## src/rtl/counter_read_snapshot_if.sv

```systemverilog
// Register-bus side of the counter read path: decoder strobes in, read data
// and snapshot status out.
//
// Handshake: each *_sel strobe is a single-cycle request sampled at a sys_clk
// edge. There is no back-pressure (the block is always ready). rd_ack pulses
// high for exactly one cycle, one cycle after a read strobe, and rdata_cnt is
// valid while rd_ack is high. rdata_cnt holds its last value otherwise.
interface counter_read_snapshot_if;
  logic        tdr0_rd_sel;
  logic        tdr1_rd_sel;
  logic        tdr0_wr_sel;
  logic        tdr1_wr_sel;
  logic [31:0] rdata_cnt;
  logic        rd_ack;
  logic        snap_valid;
  logic        snap_miss;

  // Register decoder side: issues strobes, receives read data and status.
  modport master (
    output tdr0_rd_sel, tdr1_rd_sel, tdr0_wr_sel, tdr1_wr_sel,
    input  rdata_cnt, rd_ack, snap_valid, snap_miss
  );

  // Snapshot block side.
  modport slave (
    input  tdr0_rd_sel, tdr1_rd_sel, tdr0_wr_sel, tdr1_wr_sel,
    output rdata_cnt, rd_ack, snap_valid, snap_miss
  );
endinterface

```

## src/rtl/counter_read_snapshot.sv

```systemverilog
// Read-side companion to the 64-bit timer counter. A TDR0 read returns the
// low word and latches the high word into a shadow register so that the
// following TDR1 read sees a value coherent with the low word, even if a
// carry into the high word happened in between. The shadow expires after
// HOLD_TIMEOUT idle cycles (0 = never) or on any write to TDR0/TDR1.
module counter_read_snapshot #(
  parameter int unsigned HOLD_TIMEOUT = 1024,
  parameter int unsigned TO_W         = 11
) (
  input  logic                      sys_clk,
  input  logic                      sys_rst,
  input  logic [63:0]               cnt,
  counter_read_snapshot_if.slave    bus,
  output logic                      state_dbg
);

  typedef enum logic {
    IDLE = 1'b0,
    HELD = 1'b1
  } state_t;

  // Last idle count before expiry; unused when HOLD_TIMEOUT is 0.
  localparam logic [TO_W-1:0] TO_LAST =
    TO_W'((HOLD_TIMEOUT == 0) ? 0 : HOLD_TIMEOUT - 1);
  localparam logic [TO_W-1:0] TO_MAX  = '1;

  state_t          state_q, state_d;
  logic [31:0]     shadow_q, shadow_d;
  logic [TO_W-1:0] to_q, to_d;
  logic [31:0]     rdata_q, rdata_d;
  logic            ack_q, ack_d;
  logic            miss_q, miss_d;

  logic rd0;
  logic rd1;
  logic any_wr;
  logic any_strobe;

  // TDR0 read wins over a same-cycle TDR1 read.
  assign rd0        = bus.tdr0_rd_sel;
  assign rd1        = bus.tdr1_rd_sel & ~bus.tdr0_rd_sel;
  assign any_wr     = bus.tdr0_wr_sel | bus.tdr1_wr_sel;
  assign any_strobe = bus.tdr0_rd_sel | bus.tdr1_rd_sel | any_wr;

  // Next-state, read-data and status decode.
  always_comb begin
    state_d  = state_q;
    shadow_d = shadow_q;
    to_d     = '0;
    rdata_d  = rdata_q;
    ack_d    = rd0 | rd1;
    miss_d   = miss_q;

    // Read data: the shadow is only returned for a clean TDR1 read in HELD;
    // any write in the same cycle makes the read fall back to the live value.
    if (rd0) begin
      rdata_d = cnt[31:0];
    end else if (rd1) begin
      if ((state_q == HELD) && !any_wr) begin
        rdata_d = shadow_q;
      end else begin
        rdata_d = cnt[63:32];
      end
    end

    // Sticky miss flag: a TDR1 read with no snapshot pending.
    if (rd0) begin
      miss_d = 1'b0;
    end else if (rd1 && (state_q == IDLE)) begin
      miss_d = 1'b1;
    end

    case (state_q)
      IDLE: begin
        if (rd0 && !any_wr) begin
          state_d  = HELD;
          shadow_d = cnt[63:32];
        end
      end
      HELD: begin
        if (any_wr) begin
          state_d = IDLE;
        end else if (rd0) begin
          shadow_d = cnt[63:32];
        end else if (rd1) begin
          state_d = IDLE;
        end else if (!any_strobe) begin
          if ((HOLD_TIMEOUT != 0) && (to_q == TO_LAST)) begin
            state_d = IDLE;
          end else if (to_q != TO_MAX) begin
            to_d = to_q + 1'b1;
          end else begin
            to_d = to_q;
          end
        end
      end
      default: begin
        state_d = IDLE;
      end
    endcase
  end

  // State, shadow, timeout and output registers.
  always_ff @(posedge sys_clk) begin
    if (sys_rst) begin
      state_q  <= IDLE;
      shadow_q <= '0;
      to_q     <= '0;
      rdata_q  <= '0;
      ack_q    <= 1'b0;
      miss_q   <= 1'b0;
    end else begin
      state_q  <= state_d;
      shadow_q <= shadow_d;
      to_q     <= to_d;
      rdata_q  <= rdata_d;
      ack_q    <= ack_d;
      miss_q   <= miss_d;
    end
  end

  assign bus.rdata_cnt  = rdata_q;
  assign bus.rd_ack     = ack_q;
  assign bus.snap_valid = (state_q == HELD);
  assign bus.snap_miss  = miss_q;
  assign state_dbg      = state_q;

endmodule
```

## src/flat_wrapper.sv

```systemverilog
// flat-port wrapper written by rule: the top's interface ports become plain ports
module counter_read_snapshot_flat 
#(
  parameter int unsigned HOLD_TIMEOUT = 1024,
  parameter int unsigned TO_W         = 11
)
  (sys_clk, sys_rst, cnt, state_dbg, bus_tdr0_rd_sel, bus_tdr1_rd_sel, bus_tdr0_wr_sel, bus_tdr1_wr_sel, bus_rdata_cnt, bus_rd_ack, bus_snap_valid, bus_snap_miss);
  counter_read_snapshot_if bus_i ();
  input  logic sys_clk;
  input  logic sys_rst;
  input  logic [63:0] cnt;
  output logic state_dbg;
  input wire logic [$bits(bus_i.tdr0_rd_sel)-1:0] bus_tdr0_rd_sel;
  input wire logic [$bits(bus_i.tdr1_rd_sel)-1:0] bus_tdr1_rd_sel;
  input wire logic [$bits(bus_i.tdr0_wr_sel)-1:0] bus_tdr0_wr_sel;
  input wire logic [$bits(bus_i.tdr1_wr_sel)-1:0] bus_tdr1_wr_sel;
  output wire logic [$bits(bus_i.rdata_cnt)-1:0] bus_rdata_cnt;
  output wire logic [$bits(bus_i.rd_ack)-1:0] bus_rd_ack;
  output wire logic [$bits(bus_i.snap_valid)-1:0] bus_snap_valid;
  output wire logic [$bits(bus_i.snap_miss)-1:0] bus_snap_miss;
  assign bus_i.tdr0_rd_sel = bus_tdr0_rd_sel;
  assign bus_i.tdr1_rd_sel = bus_tdr1_rd_sel;
  assign bus_i.tdr0_wr_sel = bus_tdr0_wr_sel;
  assign bus_i.tdr1_wr_sel = bus_tdr1_wr_sel;
  assign bus_rdata_cnt = bus_i.rdata_cnt;
  assign bus_rd_ack = bus_i.rd_ack;
  assign bus_snap_valid = bus_i.snap_valid;
  assign bus_snap_miss = bus_i.snap_miss;
  counter_read_snapshot #(.HOLD_TIMEOUT(HOLD_TIMEOUT), .TO_W(TO_W)) u_core (.sys_clk(sys_clk), .sys_rst(sys_rst), .cnt(cnt), .bus(bus_i), .state_dbg(state_dbg));
endmodule
```

## config.mk

```make
export PLATFORM = ihp-sg13g2
export DESIGN_NAME = counter_read_snapshot_flat
export DESIGN_NICKNAME = d
export VERILOG_FILES = /design/src/rtl/counter_read_snapshot_if.sv /design/src/rtl/counter_read_snapshot.sv /design/src/flat_wrapper.sv
export SDC_FILE = /design/constraint.sdc
export NUM_CORES = 1
export LEC_CHECK = 0
export BUFFER_PORTS_ARGS = -buffer_cell sg13g2_buf_2
export CAP_MARGIN = 20
export CORE_MARGIN = 22
export CORE_UTILIZATION = 54
export CTS_BUF_LIST = sg13g2_buf_16
export DETAILED_ROUTE_END_ITERATION = 7
export GPL_TIMING_DRIVEN = 0
export PLACE_DENSITY = 0.93
export SLEW_MARGIN = 10
export SYNTH_ARGS = -nofsm -noshare
export SYNTH_HDL_FRONTEND = slang
export SYNTH_SLANG_ARGS = --single-unit
```

## constraint.sdc

```tcl
create_clock -name sys_clk -period 1.4 [get_ports sys_clk]
set_input_delay 0.21 -clock sys_clk [delete_from_list [all_inputs] [get_ports sys_clk]]
set_output_delay 0.21 -clock sys_clk [all_outputs]
set_load 0.1 [all_outputs]
```

==> results of run 1 <==
==> metal layers <==
layer	vias up	track usage [%]	part of all wire (%)
Metal1	2082	-	-
Metal2	1934	26.0	49
Metal3	245	14.7	42
Metal4	12	0.833	8.7
Metal5	-	0	0.44
==> logic make-up after synthesis <==
logic type / share of synthesized area (%)
DFF: 52.4
and+or+nand+nor: 20.8
buffers and inverters: 5.10
other: 0.0995
AOI/OAI and AO/OA: 21.4
muxes: 0.249
==> tightest hold or removal path, stage by stage <==
cell      delay [ps]
buf_2             60
nand3b_1          40
o21ai_1           40
==> placed cells by master (no fill, tap or decap) <==
master	Yosys	final
a21oi_1	73	73
and2_1	2	2
and4_1	2	2
buf_1	35	72
buf_16	0	17
buf_2	4	108
buf_4	1	1
buf_8	1	1
dfrbpq_1	78	78
inv_1	8	10
mux2_1	1	1
nand2_1	100	100
nand2b_1	1	1
nand2b_2	1	1
nand3_1	6	6
nand3b_1	32	32
nand4_1	2	2
nor2_1	11	11
nor2_2	1	1
nor2b_1	2	2
nor3_1	5	5
nor3_2	2	2
o21ai_1	99	99
or2_1	1	1
or3_1	2	2
or4_1	1	1
tiehi	1	78
==> path summary, 6_finish.rpt <==
check | cells after the start | slack [ps] | from | end
setup reg to reg | 6 | 100 | u_core.to_q[1]$_SDFFE_PP0P_ | u_core.to_q[8]$_SDFFE_PP0P_
setup / recovery | 6 | 100 | u_core.to_q[1]$_SDFFE_PP0P_ | u_core.to_q[8]$_SDFFE_PP0P_
hold / removal | 3 | 170 | cnt[22] | u_core.bus.rdata_cnt[22]$_SDFFE_PP0P_
hold reg to reg | 2 | 300 | u_core.shadow_q[7]$_SDFFE_PP0P_ | u_core.shadow_q[7]$_SDFFE_PP0P_
==> final cells by class <==
class	count	area [µm²]	area share (%)
repair buffers	141	1210	12.3
inverters	8	43.5	0.442
tie cells	78	566	5.75
clock inverters	2	10.9	0.111
clock buffers	17	771	7.83
plain buffers	41	328	3.34
flip-flops and latches	78	3820	38.8
multi-input cells	344	3090	31.4
==> where the power goes <==
| group | switching [mW] | total [mW] | internal, mW |
|---|---|---|---|
| Clock | 0.723 | 2.48 | 1.75 |
| Sequential | 0.0334 | 3.17 | 3.14 |
| Combinational | 0.478 | 0.649 | 0.172 |
| Total | 1.23 | 6.30 | 5.06 |
==> registers in the layout (all words and copies together), names as in the netlist <==
name and count:
u_core.bus.rdata_cnt 32, u_core.bus.snap_valid 1, u_core.bus.rd_ack 1, u_core.shadow_q 32, u_core.to_q 11, u_core.bus.snap_miss 1
==> per-stage QoR <==
stage          power [mW]  util [%]  TNS (ps)
2_1_floorplan        3.61         -         0
3_3_place_gp         3.79      67.1         0
3_5_place_dp         3.83      69.1     -12.8
4_1_cts              6.31      75.1         0
5_1_grt              6.44      75.1         0
6_report             6.30      75.1         0
==> reports/qor.txt, run 1 <==
Pins over their fanout limit -> 1
Failing checks -> max-fanout violations
Critical path class -> register to register
Drt initial violations -> 344
Gp weighted congestion -> 0.554
Horizontal die dimension -> 160 µm
H-Tree Level Count -> 4
Area after DPL -> 0.00906 mm²
Clock skew -> 3.30 ps
Post-CTS Repair Setup Buffers -> 0
Required time reported for the critical path endpoint -> 1490 ps
Series of cell instances along the critical path -> nand4_1 > or4_1 > nand2b_2 > buf_8 > buf_1 > nor3_1
Min setup slack post-route -> 101 ps
Synth warn -> 1
Summed area of non-filler cells in the final layout -> 0.00985 mm²
Number of buffers and inverters on the critical path -> 2
Category of the worst setup path capture point -> register
Core Footprint -> 0.0131 mm²
Buffers from clock root to sink, at most -> 2
Total number of vias -> 4273
Synth top cells by count -> nand2_1, o21ai_1, dfrbpq_1
Wire length per cell after detailed routing -> 26.6 µm
Cell Rows -> 30
Kind of launch point of the worst setup path -> register
Cell chosen for the clock root -> buf_16
DP Cell Count -> 690
Average via count per standard cell -> 6.03
Worst hold slack after final layout -> 169 ps
Hold crit path type -> input pin to register
DP Worst Slack -> -12.8 ps
CTS tree -> built
First-pass GRT wire length -> 28800 µm
Top-level I/O count -> 106
Finish-stage setup viols -> 0
Count of distinct cell types in the synthesized netlist -> 26
Length of routed wiring on Metal2 -> 9260 µm
Area Overhead vs Synth -> 35.0%
Final Non-Filler Cells -> 709
Total power per unit cell area -> 639 mW/mm²
Final clock period utilization by the worst path -> 92.8%
Number of well-tap cells placed -> 0
Slew at the pin closest to its max-slew limit -> 293 ps
Avg Cell Area, Syn -> 15.5 µm²
Leading area contributor after synthesis -> dfrbpq_1
Outcome -> finished with violations
Most frequent cell after synthesis -> nand2_1
Min Clock Period, post-route -> 1300 ps
# DRC -> 0
Total clock sinks -> 78
Register area share after synthesis -> 52.4%
Die Height -> 160 µm
CTS buffer count -> 17
Post-synthesis instance area -> 0.00729 mm²
Largest delay contributor family on the critical path -> simple AND/OR/NAND/NOR gates
All-layer global routing usage -> 10.0%
Die Footprint -> 0.0257 mm²
Synthesis-stage register bit count -> 78
Unrepaired setup endpoints after global routing -> false
Vias in the first global route -> 4196
Count of final hold-check violations -> 0
Critical Path Slowest Stage Cell -> nand4_1
Critical path peak fanout -> 8
Detailed Route WL -> 18900 µm
Max-Cap Viols -> 0
# hold bufs at CTS -> 0
Number of slew-limit violations in the final report -> 0
Post-cts gate resize count -> 0
Number of antenna violations at the first check in global routing -> 0
Maximum resistive drop on vdd -> 0.0135 V
Pin count of the biggest net entering global routing -> 17
Total length of routed Metal3 wires -> 7870 µm
Routed Antenna Nets -> 0
Starting density of the core -> 55.6%
Port Buffers -> 104
Estimated wirelength of the detail-placed design -> 14900 µm
Top cells by area in the synthesized netlist -> dfrbpq_1, o21ai_1, nand2_1
Worst slew slack as a fraction of its limit -> 88.3%
Leakage power -> 276 nW
Share of layout cells above drive strength 1 -> 18.5%
Share of the synthesized area in the top cell type -> 52.4%
Critical Path Max Stage Delay -> 300 ps
GRT Residual Overflow -> 0
Fill cell count -> 551
Metal4 WL -> 1650 µm
Clk Latency, worst-skew pair -> 210 ps
Highest Clock Rate -> 770 MHz
Synth Flop Type -> dfrbpq_1
Crit path DAT -> 1380 ps
Total inserted antenna cells -> 0
Net count of the finished layout -> 779
First-pass detailed-route iteration total -> 5
Cells after synthesis -> 472
Clock slew at the register clock pins of the worst setup and hold paths -> 20 ps
Note: power is estimated with default switching activity, not from simulation.
==> inputs of run 2 (changes only) <==
CORE_ASPECT_RATIO = 1.1   (was not set)
CORE_UTILIZATION = 49   (was 54)
PLACE_DENSITY = 0.89   (was 0.93)
clock period = 1.15 ns   (was 1.4 ns; I/O delays follow)
==> reports/qor.txt, run 2 (same netlist as run 1, synthesis figures left out) <==
Port Buffers -> 104 (unchanged)
Buffers from clock root to sink, at most -> 2 (unchanged)
Category of the worst setup path capture point -> register
Outcome -> finished with violations
Total clock sinks -> 78 (unchanged)
Wire length per cell after detailed routing -> 25.9 µm (-2.6%)
Hold crit path type -> input pin to register
Min setup slack post-route -> 38.8 ps (-62.5 ps)
Worst setup path end -> u_core.bus.rdata_cnt[13]$_SDFFE_PP0P_
GRT Residual Overflow -> 0 (unchanged)
Total number of vias -> 4202 (-1.7%)
Cell Rows -> 33 (+10%)
Leakage power -> 344 nW (+25%)
Gp weighted congestion -> 0.548 (-1.2%)
Clock skew -> 6.81 ps (+3.51 ps)
Kind of launch point of the worst setup path -> register
Net Sw Power -> 1.56 mW (+26%)
Share of layout cells above drive strength 1 -> 19.4% (+0.89 points)
Clock slew at the register clock pins of the worst setup and hold paths -> 20 ps (about the same)
Min Clock Period, post-route -> 1110 ps (-187 ps)
Net count of the finished layout -> 785 (+0.77%)
Cell chosen for the clock root -> buf_16
Area Overhead vs Synth -> 37.4%
First-pass GRT wire length -> 28600 µm (-0.55%)
Area after DPL -> 0.00907 mm² (about the same)
Number of antenna violations at the first check in global routing -> 0 (unchanged)
Starting density of the core -> 50.3% (-5.3 points)
Estimated wirelength of the detail-placed design -> 14800 µm (-0.62%)
Length of routed wiring on Metal2 -> 10100 µm (+9.5%)
Highest Clock Rate -> 900 MHz (+17%)
First element of the critical path -> u_core.bus.snap_valid$_SDFF_PP0_
Portion of total power attributed to combinational logic -> 10.2% (about the same)
CTS buffer count -> 17 (unchanged)
Required time reported for the critical path endpoint -> 1240 ps (-250 ps)
Post-Route Setup TNS -> 0 ps (unchanged)
Detailed Route WL -> 18900 µm (about the same)
Die Footprint -> 0.0276 mm² (+7.4%)
Total power per unit cell area -> 774 mW/mm² (+21%)
Clock share of power -> 40.0% (+0.7 points)
Utilization after layout -> 69.2% (-5.9 points)
Metal4 WL -> 906 µm (-45%)
Total Power -> 7.76 mW (+23%)
Drt initial violations -> 287 (-17%)
Most used cells in the layout excluding fill and tap cells -> buf_2, nand2_1, o21ai_1
Setup slack of the worst register-to-register path -> 40 ps (-60 ps)
DP Cell Count -> 690 (unchanged)
Clk Latency, worst-skew pair -> 210 ps (about the same)
Cell count of the worst reg-to-reg path -> 7 (+1)
Total inserted antenna cells -> 0 (unchanged)
First-pass detailed-route iteration total -> 4 (-1)
Top-level I/O count -> 106 (unchanged)
Footprint of the flip-flops and latches -> 0.00382 mm² (about the same)
DP Worst Slack -> -220 ps (-207 ps)
H-Tree Level Count -> 4 (unchanged)
Number of slew-limit violations in the final report -> 0 (unchanged)
Summed area of non-filler cells in the final layout -> 0.0100 mm² (+1.8%)
Cell-internal power -> 6.20 mW (+23%)
Final Non-Filler Cells -> 728 (+2.7%)
Vias in the first global route -> 4224 (+0.67%)
Reg power frac -> 49.7% (-0.7 points)
Critical path class -> register to register
CTS tree -> built
Final clock period utilization by the worst path -> 96.6% (+3.9 points)
Worst hold slack after final layout -> 130 ps (-39.0 ps)
Slew at the pin closest to its max-slew limit -> 249 ps (-44.2 ps)
# DRC -> 0 (unchanged)
Average via count per standard cell -> 5.77 (-4.2%)
Max-Cap Viols -> 0 (unchanged)
Worst slew slack as a fraction of its limit -> 90.1% (+1.8 points)
Fill cell count -> 700 (+27%)
Pins over their fanout limit -> 1 (unchanged)
Critical path peak fanout -> 8 (unchanged)
Die Height -> 172 µm (+7.3%)
Finish-stage setup viols -> 0 (unchanged)
Most common cell after layout, fill and taps aside -> buf_2
Pin count of the biggest net entering global routing -> 17 (unchanged)
Top routing layer in use -> Metal4
Routed Antenna Nets -> 0 (unchanged)
Horizontal die dimension -> 160 µm (about the same)
Crit path DAT -> 1200 ps (-180 ps)
Terminus of the critical flop-to-flop path -> u_core.bus.rdata_cnt[13]$_SDFFE_PP0P_
Total length of routed Metal3 wires -> 7830 µm (-0.53%)
Count of final hold-check violations -> 0 (unchanged)
Core Footprint -> 0.0145 mm² (+10%)
Failing checks -> max-fanout violations
Area of the multi-input gates -> 0.00311 mm² (+0.47%)
Proportion of total power due to net switching -> 20.1% (+0.47 points)
Worst flop-to-flop path startpoint -> u_core.bus.snap_valid$_SDFF_PP0_
Maximum resistive drop on vdd -> 0.0324 V (+140%)
All-layer global routing usage -> 9.36% (-0.65 points)
Number of well-tap cells placed -> 0 (unchanged)
-- run 2: cell types whose count changed in the layout (fill, tap and decap cells not counted), moves of 2 or more --
| cell | delta |
|---|---|
| buf_8 | +2 |
| inv_1 | +13 |
| nor2_2 | +2 |
| nor2_1 | -2 |
| buf_2 | +2 |
-- run 2: critical path, cell delays in order, from the launching register on --
cell      delay, ps
dfrbpq_2        210
buf_8           100
buf_1           100
buf_1           190
nand2_1         110
o21ai_1         130
a21oi_1          60
o21ai_1          90
-- run 2: routing by layer --
layer	track usage (%)	vias up
Metal1	-	2114
Metal2	25.4	1922
Metal3	13.6	166
Metal4	0	0
Metal5	0	-
-- run 2: repair_timing --
item	in CTS	in global routing
pin swaps	1	3
setup buffers	2	4
endpoints found under the hold margin	0	0
setup endpoints to repair	8	22
hold buffers	0	0
gates resized for setup	3	8
-- run 2: power by group through the flow --
| stage | logic (mW) | clock network, mW | registers [mW] |
|---|---|---|---|
| global placement | 0.732 | 0 | 3.88 |
| detailed placement | 0.772 | 0 | 3.89 |
| CTS | 0.779 | 3.13 | 3.86 |
| finish | 0.793 | 3.11 | 3.86 |
| floorplan | 0.223 | 0 | 4.17 |
| global route | 0.845 | 3.24 | 3.86 |
-- run 2: layout make-up --
type                    instances  area share (%)
plain buffers                  41            3.42
clock buffers                  17            7.70
clock inverters                15           0.815
inverters                       8           0.435
multi-input cells             344            31.0
flip-flops and latches         78            38.1
tie cells                      78            5.65
repair buffers                147            12.8
-- run 2: worst min-delay path by stage --
| stage | start | end | slack [ps] | cells after the start |
|---|---|---|---|---|
| after floorplan | u_core.to_q[10]$_SDFFE_PP0P_ | u_core.to_q[10]$_SDFFE_PP0P_ | 260 | 2 |
| after global placement | u_core.bus.snap_miss$_SDFFE_PP0P_ | u_core.bus.snap_miss$_SDFFE_PP0P_ | 270 | 2 |
| after detailed placement | u_core.to_q[10]$_SDFFE_PP0P_ | u_core.to_q[10]$_SDFFE_PP0P_ | 280 | 2 |
| after CTS | cnt[21] | u_core.bus.rdata_cnt[21]$_SDFFE_PP0P_ | 110 | 3 |
| after global routing | cnt[15] | u_core.bus.rdata_cnt[15]$_SDFFE_PP0P_ | 90 | 3 |
| final | cnt[24] | u_core.bus.rdata_cnt[24]$_SDFFE_PP0P_ | 130 | 3 |
